### config.mk
export PLATFORM = asap7
export DESIGN_NAME = free_list_bank_flat
export DESIGN_NICKNAME = d
export VERILOG_FILES = /design/src/rtl/free_list_bank_if.sv /design/src/rtl/free_list_bank.sv /design/src/flat_wrapper.sv
export SDC_FILE = /design/constraint.sdc
export NUM_CORES = 1
export LEC_CHECK = 0
export BUFFER_PORTS_ARGS = -buffer_cell BUFx2_ASAP7_75t_R
export CORE_MARGIN = 1.5
export CORE_UTILIZATION = 40
export CORNER = BC
export CTS_CLUSTER_DIAMETER = 5
export CTS_CLUSTER_SIZE = 8
export DETAILED_ROUTE_END_ITERATION = 12
export GPL_TIMING_DRIVEN = 1
export SETUP_SLACK_MARGIN = 40.0
export SYNTH_ARGS = -nofsm -noshare
export SYNTH_HDL_FRONTEND = slang
export SYNTH_SLANG_ARGS = --single-unit
### constraint.sdc
# times in ps, capacitances in fF
create_clock -name CLK -period 215 [get_ports CLK]
set_input_delay 43 -clock CLK [delete_from_list [all_inputs] [get_ports CLK]]
set_output_delay 43 -clock CLK [all_outputs]
set_load 0.5 [all_outputs]
### src/rtl/free_list_bank_if.sv
// Free-list bank handshake bundle: reclaim-side enqueue and rename-side dequeue.
//
// Handshake semantics:
//   enq_valid is a push request with no ready signal. The bank accepts it
//   whenever it has room, or when it is full and a dequeue fires in the same
//   cycle. Otherwise the push is dropped and flagged.
//   deq_valid/deq_ready follow strict valid/ready rules. A transfer happens
//   only on a cycle where both are high. deq_PR is stable while deq_valid is
//   high and no transfer has happened. Raising deq_ready while deq_valid is
//   low is a protocol error that the bank records.
interface free_list_bank_if #(
    parameter int LOG_LEN  = 5,
    parameter int LOG_BANK = 2
);
    logic                        enq_valid;
    logic [LOG_LEN-1:0]          enq_PR_upper;
    logic                        deq_valid;
    logic [LOG_LEN+LOG_BANK-1:0] deq_PR;
    logic                        deq_ready;

    // Producer/consumer side (commit reclaim + rename).
    modport master (
        output enq_valid,
        output enq_PR_upper,
        output deq_ready,
        input  deq_valid,
        input  deq_PR
    );

    // The bank itself.
    modport slave (
        input  enq_valid,
        input  enq_PR_upper,
        input  deq_ready,
        output deq_valid,
        output deq_PR
    );
endinterface

### src/rtl/free_list_bank.sv
// One bank of the physical-register free list.
// The bank is a circular FIFO of PR tag upper bits. Every tag it holds has
// BANK_INDEX as its low bits. An occupancy counter tells full apart from empty.
module free_list_bank #(
    parameter int BANK_INDEX                    = 0,
    parameter int FREE_LIST_LENGTH_PER_BANK     = 32,
    parameter int LOG_FREE_LIST_LENGTH_PER_BANK = 5,
    parameter int LOG_FREE_LIST_BANK_COUNT      = 2,
    parameter int AR_COUNT                      = 32,
    parameter int FREE_LIST_LOWER_THRESHOLD     = 8,
    parameter int FREE_LIST_UPPER_THRESHOLD     = 24
) (
    input  logic                                   CLK,
    input  logic                                   RST,
    free_list_bank_if.slave                        fl,
    output logic [LOG_FREE_LIST_LENGTH_PER_BANK:0] count,
    output logic                                   below_lower,
    output logic                                   above_upper,
    output logic                                   overflow_err,
    output logic                                   underflow_err
);
    localparam int PW = LOG_FREE_LIST_LENGTH_PER_BANK;
    localparam int BW = LOG_FREE_LIST_BANK_COUNT;
    // The first AR_COUNT/BANK_COUNT tags of this bank are mapped to
    // architectural registers at reset. Everything above them starts free.
    localparam int RESET_BASE = AR_COUNT / (1 << BW);
    localparam int RESET_FREE = FREE_LIST_LENGTH_PER_BANK - RESET_BASE;

    localparam logic [PW:0]   FULL_COUNT  = (PW+1)'(FREE_LIST_LENGTH_PER_BANK);
    localparam logic [PW:0]   RESET_COUNT = (PW+1)'(RESET_FREE);
    localparam logic [PW-1:0] RESET_TAIL  = PW'(RESET_FREE);
    localparam logic [BW-1:0] BANK_BITS   = BW'(BANK_INDEX);

    logic [PW-1:0] entries_q [FREE_LIST_LENGTH_PER_BANK];
    logic [PW-1:0] head_q, head_d;
    logic [PW-1:0] tail_q, tail_d;
    logic [PW:0]   count_q, count_d;
    logic          overflow_q, overflow_d;
    logic          underflow_q, underflow_d;

    logic deq_fire;
    logic enq_fire;

    // A slot freed by a same-cycle dequeue lets a push into a full bank through.
    // An empty bank never bypasses: the pushed tag shows up on the next cycle.
    assign deq_fire = fl.deq_valid & fl.deq_ready;
    assign enq_fire = fl.enq_valid & ((count_q != FULL_COUNT) | deq_fire);

    // Pointer, occupancy and sticky error next-state.
    always_comb begin
        head_d      = head_q;
        tail_d      = tail_q;
        count_d     = count_q;
        overflow_d  = overflow_q;
        underflow_d = underflow_q;
        if (deq_fire) head_d = head_q + PW'(1);
        if (enq_fire) tail_d = tail_q + PW'(1);
        case ({enq_fire, deq_fire})
            2'b10:   count_d = count_q + (PW+1)'(1);
            2'b01:   count_d = count_q - (PW+1)'(1);
            default: count_d = count_q;
        endcase
        if (fl.enq_valid & ~enq_fire)    overflow_d  = 1'b1;
        if (fl.deq_ready & ~fl.deq_valid) underflow_d = 1'b1;
    end

    // Control registers. Reset wins over any same-cycle push or pop.
    always_ff @(posedge CLK) begin
        if (RST) begin
            head_q      <= '0;
            tail_q      <= RESET_TAIL;
            count_q     <= RESET_COUNT;
            overflow_q  <= 1'b0;
            underflow_q <= 1'b0;
        end else begin
            head_q      <= head_d;
            tail_q      <= tail_d;
            count_q     <= count_d;
            overflow_q  <= overflow_d;
            underflow_q <= underflow_d;
        end
    end

    // Tag storage: reset preloads the unmapped tags, and each accepted push writes at tail.
    always_ff @(posedge CLK) begin
        if (RST) begin
            for (int k = 0; k < FREE_LIST_LENGTH_PER_BANK; k++) begin
                entries_q[k] <= (k < RESET_FREE) ? PW'(k + RESET_BASE) : '0;
            end
        end else if (enq_fire) begin
            entries_q[tail_q] <= fl.enq_PR_upper;
        end
    end

    // Zero-latency head read and flags derived from the registered count.
    assign fl.deq_valid  = (count_q != '0);
    assign fl.deq_PR     = {entries_q[head_q], BANK_BITS};
    assign count         = count_q;
    assign below_lower   = (count_q < (PW+1)'(FREE_LIST_LOWER_THRESHOLD));
    assign above_upper   = (count_q > (PW+1)'(FREE_LIST_UPPER_THRESHOLD));
    assign overflow_err  = overflow_q;
    assign underflow_err = underflow_q;
endmodule

### src/flat_wrapper.sv
// flat-port wrapper written by rule: the top's interface ports become plain ports
module free_list_bank_flat 
#(
    parameter int BANK_INDEX                    = 0,
    parameter int FREE_LIST_LENGTH_PER_BANK     = 32,
    parameter int LOG_FREE_LIST_LENGTH_PER_BANK = 5,
    parameter int LOG_FREE_LIST_BANK_COUNT      = 2,
    parameter int AR_COUNT                      = 32,
    parameter int FREE_LIST_LOWER_THRESHOLD     = 8,
    parameter int FREE_LIST_UPPER_THRESHOLD     = 24
)
  (CLK, RST, count, below_lower, above_upper, overflow_err, underflow_err, fl_enq_valid, fl_enq_PR_upper, fl_deq_ready, fl_deq_valid, fl_deq_PR);
  free_list_bank_if #(.LOG_LEN(5), .LOG_BANK(2)) fl_i ();
  input  logic CLK;
  input  logic RST;
  output logic [LOG_FREE_LIST_LENGTH_PER_BANK:0] count;
  output logic below_lower;
  output logic above_upper;
  output logic overflow_err;
  output logic underflow_err;
  input wire logic [$bits(fl_i.enq_valid)-1:0] fl_enq_valid;
  input wire logic [$bits(fl_i.enq_PR_upper)-1:0] fl_enq_PR_upper;
  input wire logic [$bits(fl_i.deq_ready)-1:0] fl_deq_ready;
  output wire logic [$bits(fl_i.deq_valid)-1:0] fl_deq_valid;
  output wire logic [$bits(fl_i.deq_PR)-1:0] fl_deq_PR;
  assign fl_i.enq_valid = fl_enq_valid;
  assign fl_i.enq_PR_upper = fl_enq_PR_upper;
  assign fl_i.deq_ready = fl_deq_ready;
  assign fl_deq_valid = fl_i.deq_valid;
  assign fl_deq_PR = fl_i.deq_PR;
  free_list_bank #(.BANK_INDEX(BANK_INDEX), .FREE_LIST_LENGTH_PER_BANK(FREE_LIST_LENGTH_PER_BANK), .LOG_FREE_LIST_LENGTH_PER_BANK(LOG_FREE_LIST_LENGTH_PER_BANK), .LOG_FREE_LIST_BANK_COUNT(LOG_FREE_LIST_BANK_COUNT), .AR_COUNT(AR_COUNT), .FREE_LIST_LOWER_THRESHOLD(FREE_LIST_LOWER_THRESHOLD), .FREE_LIST_UPPER_THRESHOLD(FREE_LIST_UPPER_THRESHOLD)) u_core (.CLK(CLK), .RST(RST), .fl(fl_i), .count(count), .below_lower(below_lower), .above_upper(above_upper), .overflow_err(overflow_err), .underflow_err(underflow_err));
endmodule
# == Word-level counts from Yosys, hierarchy flattened ==
# Memories as Yosys holds them, arrays and structs flattened. A register that Yosys moved wholly into a read port is not among the register bits.
# Cells that the tools add are included.
# Widths: inputs -> output; s select.
# word_totals
register_bits,18
ram_bits,160
memories,1
# memory_table
name,depth,width,rd,rd_ports_with_merged_regs,write_ports,line,rtl
u_core.entries_q,32,5,1,1,32,free_list_bank.sv:34,logic [PW-1:0] entries_q [FREE_LIST_LENGTH_PER_BANK];
# op_classes
add_sub_neg,4
order_cmp,2
n_eq_ne,3
mux,11
bitwise_logic,7
reduce_logical,3
# op_table
operator,count
$mux 5,4
$pmux 6 s2,1
$add 5x1->5 const B,2
$add 6x1->6 const B,1
$gt 6x5->1 const B,1
$lt 6x4->1 const B,1
$mux 1,6
$ne 6x6->1 const B,1
$reduce_bool 6->1,1
$sub 6x1->6 const B,1
$reduce_or 5->1,1
$and 1x1->1,4
$eq 2x1->1 const B,1
$eq 2x2->1 const B,1
$not 1->1,2
$reduce_bool 2->1,1
$or 1x1->1,1

# == Logic depth before layout (Yosys ltp) ==
# Gate-level depths: netlist of the first run.
# logic_depth
ltp_word,9
mapped_depth,9

# == Worst setup path before layout of the first run ==
# Ideal clock, no wire load.
# synth_timing
kind,register to register
from,"reg u_core.count_q[3], in the netlist u_core.count[3]"
to,"reg u_core.count_q[4], in the netlist u_core.count[4]"
setup_ps,14.7
t_arrival_ps,227.3
slack_ps,-27.1
path_stages_with_launch,10
n_path_buf,1
synth_period_minus_slack_ps,242.1
path_cell_list,DFFHQNx1 -> BUFx6f -> AND5x2 -> AOI211x1 -> FAx1 -> OR3x1 -> INVx1 -> AO32x1 -> XNOR2x2 -> NAND2x1
# synth_via
elab_chain_len,6
elab_cells_between_ends,11
cone_classes,2 x add/sub; 3 x eq/ne; 1 x mux; 3 x bitwise; 2 x reduce/logical
# synth_lines
item,line,rtl
"start, declared",free_list_bank.sv:37,"logic [PW:0] count_q, count_d;"
"start signal, assigned",free_list_bank.sv:78,count_q <= count_d;
$reduce_bool 6->1,free_list_bank.sv:96,assign fl.deq_valid = (count_q != '0);
$and 1x1->1,free_list_bank.sv:46,assign deq_fire = fl.deq_valid & fl.deq_ready;
$or 1x1->1,free_list_bank.sv:47,assign enq_fire = fl.enq_valid & ((count_q != FULL_COUNT) | deq_fire);
$and 1x1->1,free_list_bank.sv:47,
$eq 2x1->1 or $eq 2x2->1 (tied branches),free_list_bank.sv:58,"case ({enq_fire, deq_fire})"
$pmux 6 s2 or $reduce_bool 2->1 (tied branches),--,
# Parallel ways exist; a longest one is shown, timed or not.
# A chain may end at the register's enable or synchronous reset.

==> reports/qor.csv, run 1 <==
stage,metric,value,unit
layout,design_area,160,sq um
status,status,"finished, violations left",
clock_network,path_clk_slew,16,ps
timing,final.setup.worst_slack,-112,ps
timing,worst_slew_pin_slew,113,ps
timing,fin_setup_tns,-711,ps
power,p_leak,117,nW
detailed_routing,drc,0,
detailed_routing,ant_nets,0,
timing,hold_ws,11.7,ps
synthesis,synthCells,1095,
layout,area_growth,17.9,%
global_route,grt_pass1_vias,9019,
global_route,grt_max_degree,35,
synthesis,synth_seq_cells,183,
detailed_routing,drt_wl_total,3.39,mm
die,start_util,40.9,%
detailed_routing,vias,10291,
layout,final_util,48.2,%
status,violations,setup timing,
timing,fin_crit_sh,152,%
critical_path,path_cells,"BUFx12f, NAND2x1, OA211x2, OR3x1, AO33x2, AO221x1, BUFx2",
layout,final_layout_size_suffix_gt1_share,37.4,%
hold_path,hp-class,primary input to flip-flop,
clock_network,clock_latency,65,ps
layout,antenna_cells,0,
detailed_routing,vias_per_cell,7.77,
synthesis,async_flop_share,0,%
critical_path,worstPathMaxFanout,32,
clock_network,clock-sinks,183,
place,port_buffers,24,
critical_path,r2r_start,u_core.count[3],
clock_network,cts_tree,built,
global_route,grt_usage,8.84,%
timing,hold_viol_final,0,
die,die_h,21.4,um
detailed_routing,dr.first_iter.drc_count,155,
clock_network,htree_levels,4,
critical_path,crit_buf_inv,2,
synthesis,yosys_warnings,1,
die,row_count,67,
critical_path,endpoint_kind,output port,
critical_path,reg2regPathDepth,10,
hold_path,whs_path_depth,3,
place,placed_area,144,sq um
synthesis,ys.flop_type,DFFHQNx1,
hold_path,min_from,RST,
hold_path,hold_end,u_core.count[5],
global_route,grt_overflow_total,0,
layout,finalNonFillerCells,1325,
timing,relSlewSlack,64.7,%
layout,fin_nets,1188,
critical_path,required,172,ps
detailed_routing,dr.pass1.iters,4,
timing,grt_setup_unrepaired,yes,
synthesis,syn-cell-area,136,sq um
timing,final_max_slew_viol_count,0,
clock_network,ctsRootBufferMaster,BUFx4,
flow_run,max_cap_violations,0,
power,powerDensity,18300,nW/um^2
detailed_routing,routedWlPerCell,2.56,um
die,ioPinCount,27,
critical_path,startpoint_type,flip-flop,
critical_path,worstSetupPathType,flip-flop to output port,
global_route,grt_pass1_wl,5.11,mm
die,core_area,332,sq um
place,dp_hpwl,2.22,mm
synthesis,synth_cell_types,34,
synthesis,ys_seq_area_share,39.3,%
synthesis,syn_area_per_cell,0.124,sq um
place,dp.cells,1245,
timing,min_period,327,ps
die,chipWidth,21.4,um
clock_network,clk_path_buf_depth,2,
power,vdd_ir_drop_max,8770,uV
critical_path,crit_family,compound AO/OA/AOI/OAI gates,
critical_path,cpPeakStageDelay,58,ps
critical_path,reg2reg_slack,-9,ps
critical_path,reg2reg_to,u_core.entries_q[25][2],
critical_path,cp_slowest_cell,DFFHQNx3,
timing,max_freq,3060,MHz
die,dieArea,459,sq um
timing,setup_viol,55,
critical_path,critPathArrivalTime,284,ps
timing,finClkSkew,4.39,ps
place,place_congestion,0.577,
clock_network,cts_buffers,17,
-- flip-flops by register name, summed over array words and instances (netlist names), named ones only --
register              count
u_core.tail_q             5
u_core.entries_q        160
u_core.underflow_err      1
u_core.overflow_err       1
u_core.head_q             5
u_core.count              6
-- where the power goes --
group / switching (mW) / leakage, nW / internal [mW]
Sequential: 0.0147 / 27.2 / 1.30
Clock: 0.564 / 5.64 / 0.686
Combinational: 0.192 / 84.2 / 0.171
Total: 0.771 / 117 / 2.16
-- worst min-delay path, stage by stage --
cell and delay, ps:
BUFx3 14, BUFx3 17, AOI211x1 8
-- worst max path at each step --
stage,start,end,slack (ps),cells past startpoint
final,flip-flop,fl_deq_PR[5],-112,7
after global routing,flip-flop,fl_deq_PR[5],-118,7
after CTS,flip-flop,fl_deq_PR[2],-109,7
after detailed placement,flip-flop,fl_deq_PR[2],-44,7
after global placement,flip-flop,fl_deq_PR[2],-46,7
after floorplan,u_core.count[2],u_core.count[4],-22,8
-- cells in the mapped netlist, drive strengths merged, types with 3 or more instances --
| cell | number | area (sq um) |
|---|---|---|
| INV | 139 | 6.08 |
| AOI21 | 8 | 0.933 |
| DFFHQN | 183 | 53.4 |
| AO221 | 5 | 0.729 |
| XNOR2 | 4 | 0.642 |
| OA21 | 74 | 7.55 |
| AO33 | 5 | 0.729 |
| OR4 | 11 | 1.12 |
| OR5 | 4 | 0.467 |
| OA22 | 4 | 0.583 |
| BUF | 91 | 6.85 |
| OAI21 | 33 | 3.85 |
| NOR2 | 8 | 0.700 |
| AO21 | 97 | 8.49 |
| AND2 | 9 | 0.846 |
| AOI211 | 3 | 0.525 |
| OA211 | 98 | 11.4 |
| NAND2 | 96 | 8.40 |
| OR2 | 5 | 0.437 |
| NOR3 | 30 | 4.81 |
| OR3 | 113 | 9.89 |
| AND3 | 63 | 5.51 |
| AND4 | 4 | 0.408 |
-- layout by cell type, fill, tap and decap left out, drive strengths merged, types with 8 or more instances in the layout --
cell type	n
AND2	9
AND3	63
AO21	98
AOI21	8
BUF	175
DFFHQN	183
INV	145
NAND2	96
NOR2	8
NOR3	30
OA21	74
OA211	98
OAI21	33
OR3	113
OR4	11
-- layout make-up --
cell class / instances / area, sq um
Timing Repair Buffer: 153 / 17.1
Tie cell: 2 / 0.0875
Multi-Input combinational cell: 682 / 72.3
Sequential cell: 183 / 53.4
Clock inverter: 10 / 1.92
Tap cell: 134 / 3.91
Clock buffer: 22 / 4.91
Fill cell: 1645 / 172
Inverter: 139 / 6.39
-- logic make-up after synthesis --
family,synth area share (%)
AOI/OAI and AO/OA,25.9
DFF,39.3
adders and majority gates,0.150
and+or+nand+nor,24.3
buffers and inverters,9.53
other,0.0322
xor gates and xnor gates,0.709
-- metrics by stage --
stage | worst slack (ps) | total power [mW]
detailed placement | -44.0 | 1.67
global route | -118 | 2.98
global placement | -45.5 | 1.68
floorplan | -21.8 | 1.61
finish | -112 | 2.93
CTS | -109 | 2.92
-- routing by layer --
layer | global-route usage [%] | routed length, um | up-vias
M6 | 0.203 | 15 | 0
M5 | 1.46 | 44 | 6
M3 | 16.5 | 1570 | 582
M2 | 22.6 | 1450 | 5711
M7 | 0 | 0 | -
M4 | 2.43 | 317 | 49
M1 | - | - | 3943
-- what timing repair did --
item | CTS | global route
pin swaps | 134 | 40
setup endpoints to repair | 190 | 195
resized for setup | 114 | 20
gates cloned | 12 | 0
hold buffers | 0 | 0
setup buffers | 25 | 11
Note: power is estimated with default switching activity, not from simulation.
==> run 2: changes to the inputs <==
--- a/config.mk
+++ b/config.mk
@@ -9,6 +9,7 @@
 export CORE_MARGIN = 1.5
 export CORE_UTILIZATION = 40
 export CORNER = BC
+export CTS_BUF_LIST = BUFx2_ASAP7_75t_R
 export CTS_CLUSTER_DIAMETER = 5
 export CTS_CLUSTER_SIZE = 8
 export DETAILED_ROUTE_END_ITERATION = 12
==> reports/qor.csv, run 2 (synthesis results as in run 1) <==
stage,metric,value,unit
status,status,"finished, violations left",
status,violations,setup timing,
die,row_count,67,
detailed_routing,wl_m4,334,um
die,core_area,332,sq um
place,place_congestion,0.577,
clock_network,htree_levels,4,
die,start_util,40.9,%
global_route,grt_pass1_wl,5.10,mm
critical_path,startpoint_type,flip-flop,
place,dp_worst_setup_slack,-44.0,ps
hold_path,whs_path_depth,3,
timing,hold_viol_final,0,
detailed_routing,ant_nets,0,
critical_path,required,172,ps
layout,most-common-layout-cells,"182 x DFFHQNx1, 126 x INVx1, 98 x OA211x2, 98 x OR3x1, 95 x AO21x1",
timing,hold_ws,6.40,ps
clock_network,path_clk_slew,42,ps
critical_path,reg2reg_to,u_core.count[2],
detailed_routing,dr.first_iter.drc_count,212,
timing,final_max_slew_viol_count,0,
critical_path,critPathArrivalTime,294,ps
critical_path,endpoint_kind,output port,
layout,final_common_cell,DFFHQNx1,
hold_path,hp-class,primary input to flip-flop,
timing,setup_viol,132,
layout,finalNonFillerCells,1336,
layout,area_growth,16.4,%
detailed_routing,m2Wirelength,1.44,mm
timing,finClkSkew,6.07,ps
place,port_buffers,24,
critical_path,cp_slowest_cell,DFFHQNx3,
clock_network,clock_latency,66,ps
global_route,grt_max_degree,35,
die,die_h,21.4,um
place,dp_hpwl,2.22,mm
detailed_routing,dr.pass1.iters,4,
flow_run,max_cap_violations,0,
clock_network,ctsRootBufferMaster,BUFx2,
layout,largest-register,u_core.entries_q,
power,power,2.38,mW
critical_path,reg2regPathDepth,8,
timing,grt_setup_unrepaired,yes,
critical_path,path_cells,"BUFx12f, NAND2x1, OA211x2, OR3x1, AO33x2, AO221x1, BUFx2",
timing,relSlewSlack,66.6,%
critical_path,r2r_start,u_core.count[3],
global_route,grt_usage,8.83,%
layout,antenna_cells,0,
timing,fin_setup_tns,-1353,ps
layout,design_area,158,sq um
clock_network,cts_tree,built,
die,dieArea,459,sq um
detailed_routing,vias_per_cell,7.81,
global_route,grt_pass1_vias,8999,
place,placed_area,144,sq um
die,chipWidth,21.4,um
timing,worst_slew_pin_slew,107,ps
critical_path,crit_buf_inv,2,
timing,final.setup.worst_slack,-122,ps
place,dp.cells,1245,
clock_network,cts_buffers,17,
timing,fin_crit_sh,157,%
detailed_routing,vias,10436,
critical_path,crit_family,compound AO/OA/AOI/OAI gates,
clock_network,clock-sinks,183,
timing,max_freq,2970,MHz
layout,final_util,47.6,%
critical_path,crit_cells,7,
critical_path,cpPeakStageDelay,63,ps
critical_path,worstPathMaxFanout,32,
die,ioPinCount,27,
power,p_leak,115,nW
critical_path,worstSetupPathType,flip-flop to output port,
critical_path,reg2reg_slack,-17,ps
detailed_routing,drc,0,
global_route,grt_overflow_total,0,
power,vdd_ir_drop_max,5670,uV
layout,final_layout_size_suffix_gt1_share,38.1,%
detailed_routing,drt_wl_total,3.38,mm
detailed_routing,wl_m3,1.56,mm
detailed_routing,routedWlPerCell,2.53,um
power,powerDensity,15100,nW/um^2
timing,min_period,337,ps
clock_network,clk_path_buf_depth,2,
layout,largest_register_ff_count,160,
critical_path,endpoint,fl_deq_PR[5],
layout,fin_nets,1199,
==> run 2: cell count changes in the layout (fill, tap and decap cells not counted), sizes merged <==
cell	before	now
BUF	175	181
INV	145	150
==> run 2: report_power, final <==
| group | switching (mW) | internal, mW | leakage, nW | total, mW |
|---|---|---|---|---|
| clock | 0.531 | 0.171 | 1.89 | 0.701 |
| sequential | 0.0145 | 1.30 | 27.2 | 1.31 |
| combinational | 0.192 | 0.174 | 86.1 | 0.366 |
==> run 2: area by class of cell <==
class                      instances  area, sq um
sequential                       183         53.4
timing repair buffer             164         18.4
multi-input combinational        682         72.2
inverter                         139         6.42
fill                            1665          174
clock buffer                      17         1.24
clock inverter                    15         2.30
tie                                2       0.0875
tap                              134         3.91
==> run 2: metal layers <==
metal | up-vias | global-route usage, % | share of wire (%)
M7 | - | 0 | 0
M6 | 0 | 0.203 | 0.24
M5 | 4 | 1.46 | 1.3
M4 | 45 | 2.50 | 9.9
M3 | 608 | 16.5 | 46
M2 | 5814 | 22.5 | 42
M1 | 3965 | - | -
==> run 2: worst min-delay path, stage by stage <==
cell,delay [ps]
BUFx3,14
BUFx3,17
AOI211x1,8
==> run 2: repair_timing <==
item	4_1_cts	5_1_grt
hold buffers	0	0
pin swaps	121	44
resized for setup	132	20
endpoints found under the setup margin	194	197
gates cloned	13	0
setup buffers	32	14
==> run 2: worst min path at each step <==
stage                                    endpoint               startpoint  slack, ps
after detailed placement  u_core.entries_q[13][1]  u_core.entries_q[13][1]         45
after CTS                         u_core.count[5]                      RST          2
after global placement    u_core.entries_q[13][1]  u_core.entries_q[13][1]         45
final                             u_core.count[5]                      RST          6
after floorplan           u_core.entries_q[13][1]  u_core.entries_q[13][1]         43
after global routing              u_core.count[5]                      RST          2
==> run 3: changes to the inputs <==
--- a/config.mk
+++ b/config.mk
@@ -14,7 +14,6 @@
 export CTS_CLUSTER_SIZE = 8
 export DETAILED_ROUTE_END_ITERATION = 12
 export GPL_TIMING_DRIVEN = 1
-export SETUP_SLACK_MARGIN = 40.0
 export SYNTH_ARGS = -nofsm -noshare
 export SYNTH_HDL_FRONTEND = slang
 export SYNTH_SLANG_ARGS = --single-unit
==> reports/qor.csv, run 3 (synthesis results as in run 1) <==
stage,metric,value,unit
clock_network,cts_buffers,17,
detailed_routing,vias,10410,
layout,largest_register_ff_count,160,
detailed_routing,ant_nets,0,
layout,final_common_cell,DFFHQNx1,
place,dp_hpwl,2.18,mm
clock_network,clock_latency,66,ps
timing,final.setup.worst_slack,-118,ps
timing,relSlewSlack,65.2,%
critical_path,r2r_start,u_core.count[3],
timing,setup_viol,91,
critical_path,required,172,ps
die,ioPinCount,27,
layout,final_layout_size_suffix_gt1_share,35.3,%
place,dp.cells,1252,
die,chipWidth,21.4,um
timing,grt_setup_unrepaired,yes,
critical_path,worstSetupPathType,flip-flop to output port,
die,dieArea,459,sq um
hold_path,min_from,fl_enq_valid,
layout,final-seq-area,53.4,sq um
layout,largest-register,u_core.entries_q,
critical_path,reg2reg_to,u_core.entries_q[27][0],
detailed_routing,drt_wl_total,3.43,mm
clock_network,clk_path_buf_depth,2,
hold_path,hp-class,primary input to flip-flop,
layout,most-common-layout-cells,"182 x DFFHQNx1, 133 x INVx1, 105 x OR3x1, 98 x OA211x2, 95 x AO21x1",
clock_network,cts_tree,built,
global_route,grt_pass1_vias,8780,
die,die_h,21.4,um
detailed_routing,routedWlPerCell,2.59,um
global_route,grt_overflow_total,0,
status,status,"finished, violations left",
critical_path,startpoint_type,flip-flop,
timing,hold_ws,5.65,ps
critical_path,worstPathMaxFanout,7,
critical_path,endpoint_kind,output port,
place,place_congestion,0.572,
global_route,grt_max_degree,41,
layout,finalNonFillerCells,1324,
clock_network,htree_levels,4,
hold_path,whs_path_depth,3,
place,port_buffers,24,
layout,antenna_cells,0,
timing,min_period,333,ps
layout,final_util,46.6,%
global_route,grt_pass1_wl,4.96,mm
power,vdd_ir_drop_max,5510,uV
timing,hold_viol_final,0,
critical_path,reg2regPathDepth,9,
layout,area_growth,14.1,%
detailed_routing,dr.first_iter.drc_count,283,
timing,worst_slew_pin_slew,112,ps
status,violations,setup timing,
critical_path,reg2reg_slack,-18,ps
timing,max_freq,3000,MHz
critical_path,critPathArrivalTime,290,ps
timing,fin_crit_sh,155,%
detailed_routing,drc,0,
hold_path,hold_end,u_core.overflow_err,
clock_network,clock-sinks,183,
die,start_util,40.9,%
flow_run,max_cap_violations,0,
layout,fin_nets,1187,
power,p_leak,112,nW
layout,multi_input_area,70.8,sq um
die,row_count,67,
global_route,grt_usage,8.59,%
clock_network,ctsRootBufferMaster,BUFx2,
die,core_area,332,sq um
layout,num-fill-cells,1672,
timing,finClkSkew,5.67,ps
detailed_routing,dr.pass1.iters,4,
timing,final_max_slew_viol_count,0,
detailed_routing,vias_per_cell,7.86,
clock_network,path_clk_slew,41,ps
power,powerDensity,15300,nW/um^2
-- run 3: changes by cell type in the layout (fill, tap and decap cells not counted), sizes merged --
cell and delta:
AO21 -1, BUF -11
-- run 3: where the power goes --
| group | internal [mW] | leakage [nW] | total, mW | switching [mW] |
|---|---|---|---|---|
| clock | 0.170 | 1.89 | 0.700 | 0.531 |
| combinational | 0.170 | 82.8 | 0.363 | 0.193 |
| sequential | 1.30 | 27.2 | 1.31 | 0.0141 |
| total | 1.64 | 112 | 2.38 | 0.738 |
-- run 3: layer usage --
metal  track usage, %  routed length [um]  vias to the layer above
M5               1.15                  44                        0
M4               2.26                 333                       47
M6                  0                   0                        0
M2               21.8                1440                     5772
M1                  -                   -                     3939
M3               16.5                1610                      652
M7                  0                   0                        -
-- run 3: metrics by stage --
step / total power [mW] / setup TNS (ps) / area [sq um] / worst slack (ps)
global route: 2.43 / -1702 / 155 / -128
detailed placement: 1.68 / -212 / 144 / -42.8
floorplan: 1.61 / -58.4 / 136 / -21.8
global placement: 1.68 / -215 / 144 / -43.2
CTS: 2.36 / -602 / 151 / -116
finish: 2.38 / -1155 / 155 / -118
-- run 3: cell type report --
cell class | instances | area share [%]
clock inverters | 15 | 1.49
well taps | 134 | 2.52
repair buffers | 153 | 10.9
inverters | 139 | 3.99
multi-input cells | 681 | 45.8
flip-flops and latches | 183 | 34.5
tie cells | 2 | 0.0565
clock buffers | 17 | 0.801
-- run 3: critical path, cell delays in order, from the launching register on --
cell and delay, ps:
DFFHQNx3 58, BUFx6f 21, BUFx6f 19, NAND2x1 7
OA211x2 25, OR3x1 21, AO33x2 30, AO221x1 25
BUFx2 14
-- run 3: worst max path at each step --
stage | startpoint | to | slack, ps | depth (start not counted)
floorplan | u_core.count[2] | u_core.count[4] | -22 | 8
global placement | flip-flop | fl_deq_PR[5] | -43 | 7
detailed placement | flip-flop | fl_deq_PR[2] | -43 | 7
CTS | flip-flop | fl_deq_PR[5] | -116 | 8
global route | flip-flop | fl_deq_PR[2] | -128 | 8
finish | flip-flop | fl_deq_PR[5] | -118 | 8
-- run 3: repair_timing --
item	4_1_cts	5_1_grt
endpoints found under the setup margin	12	71
gates resized for setup	31	56
cloned	7	10
pin swaps	9	51
setup buffers	10	11
hold buffers	1	1
endpoints found under the hold margin	2	1
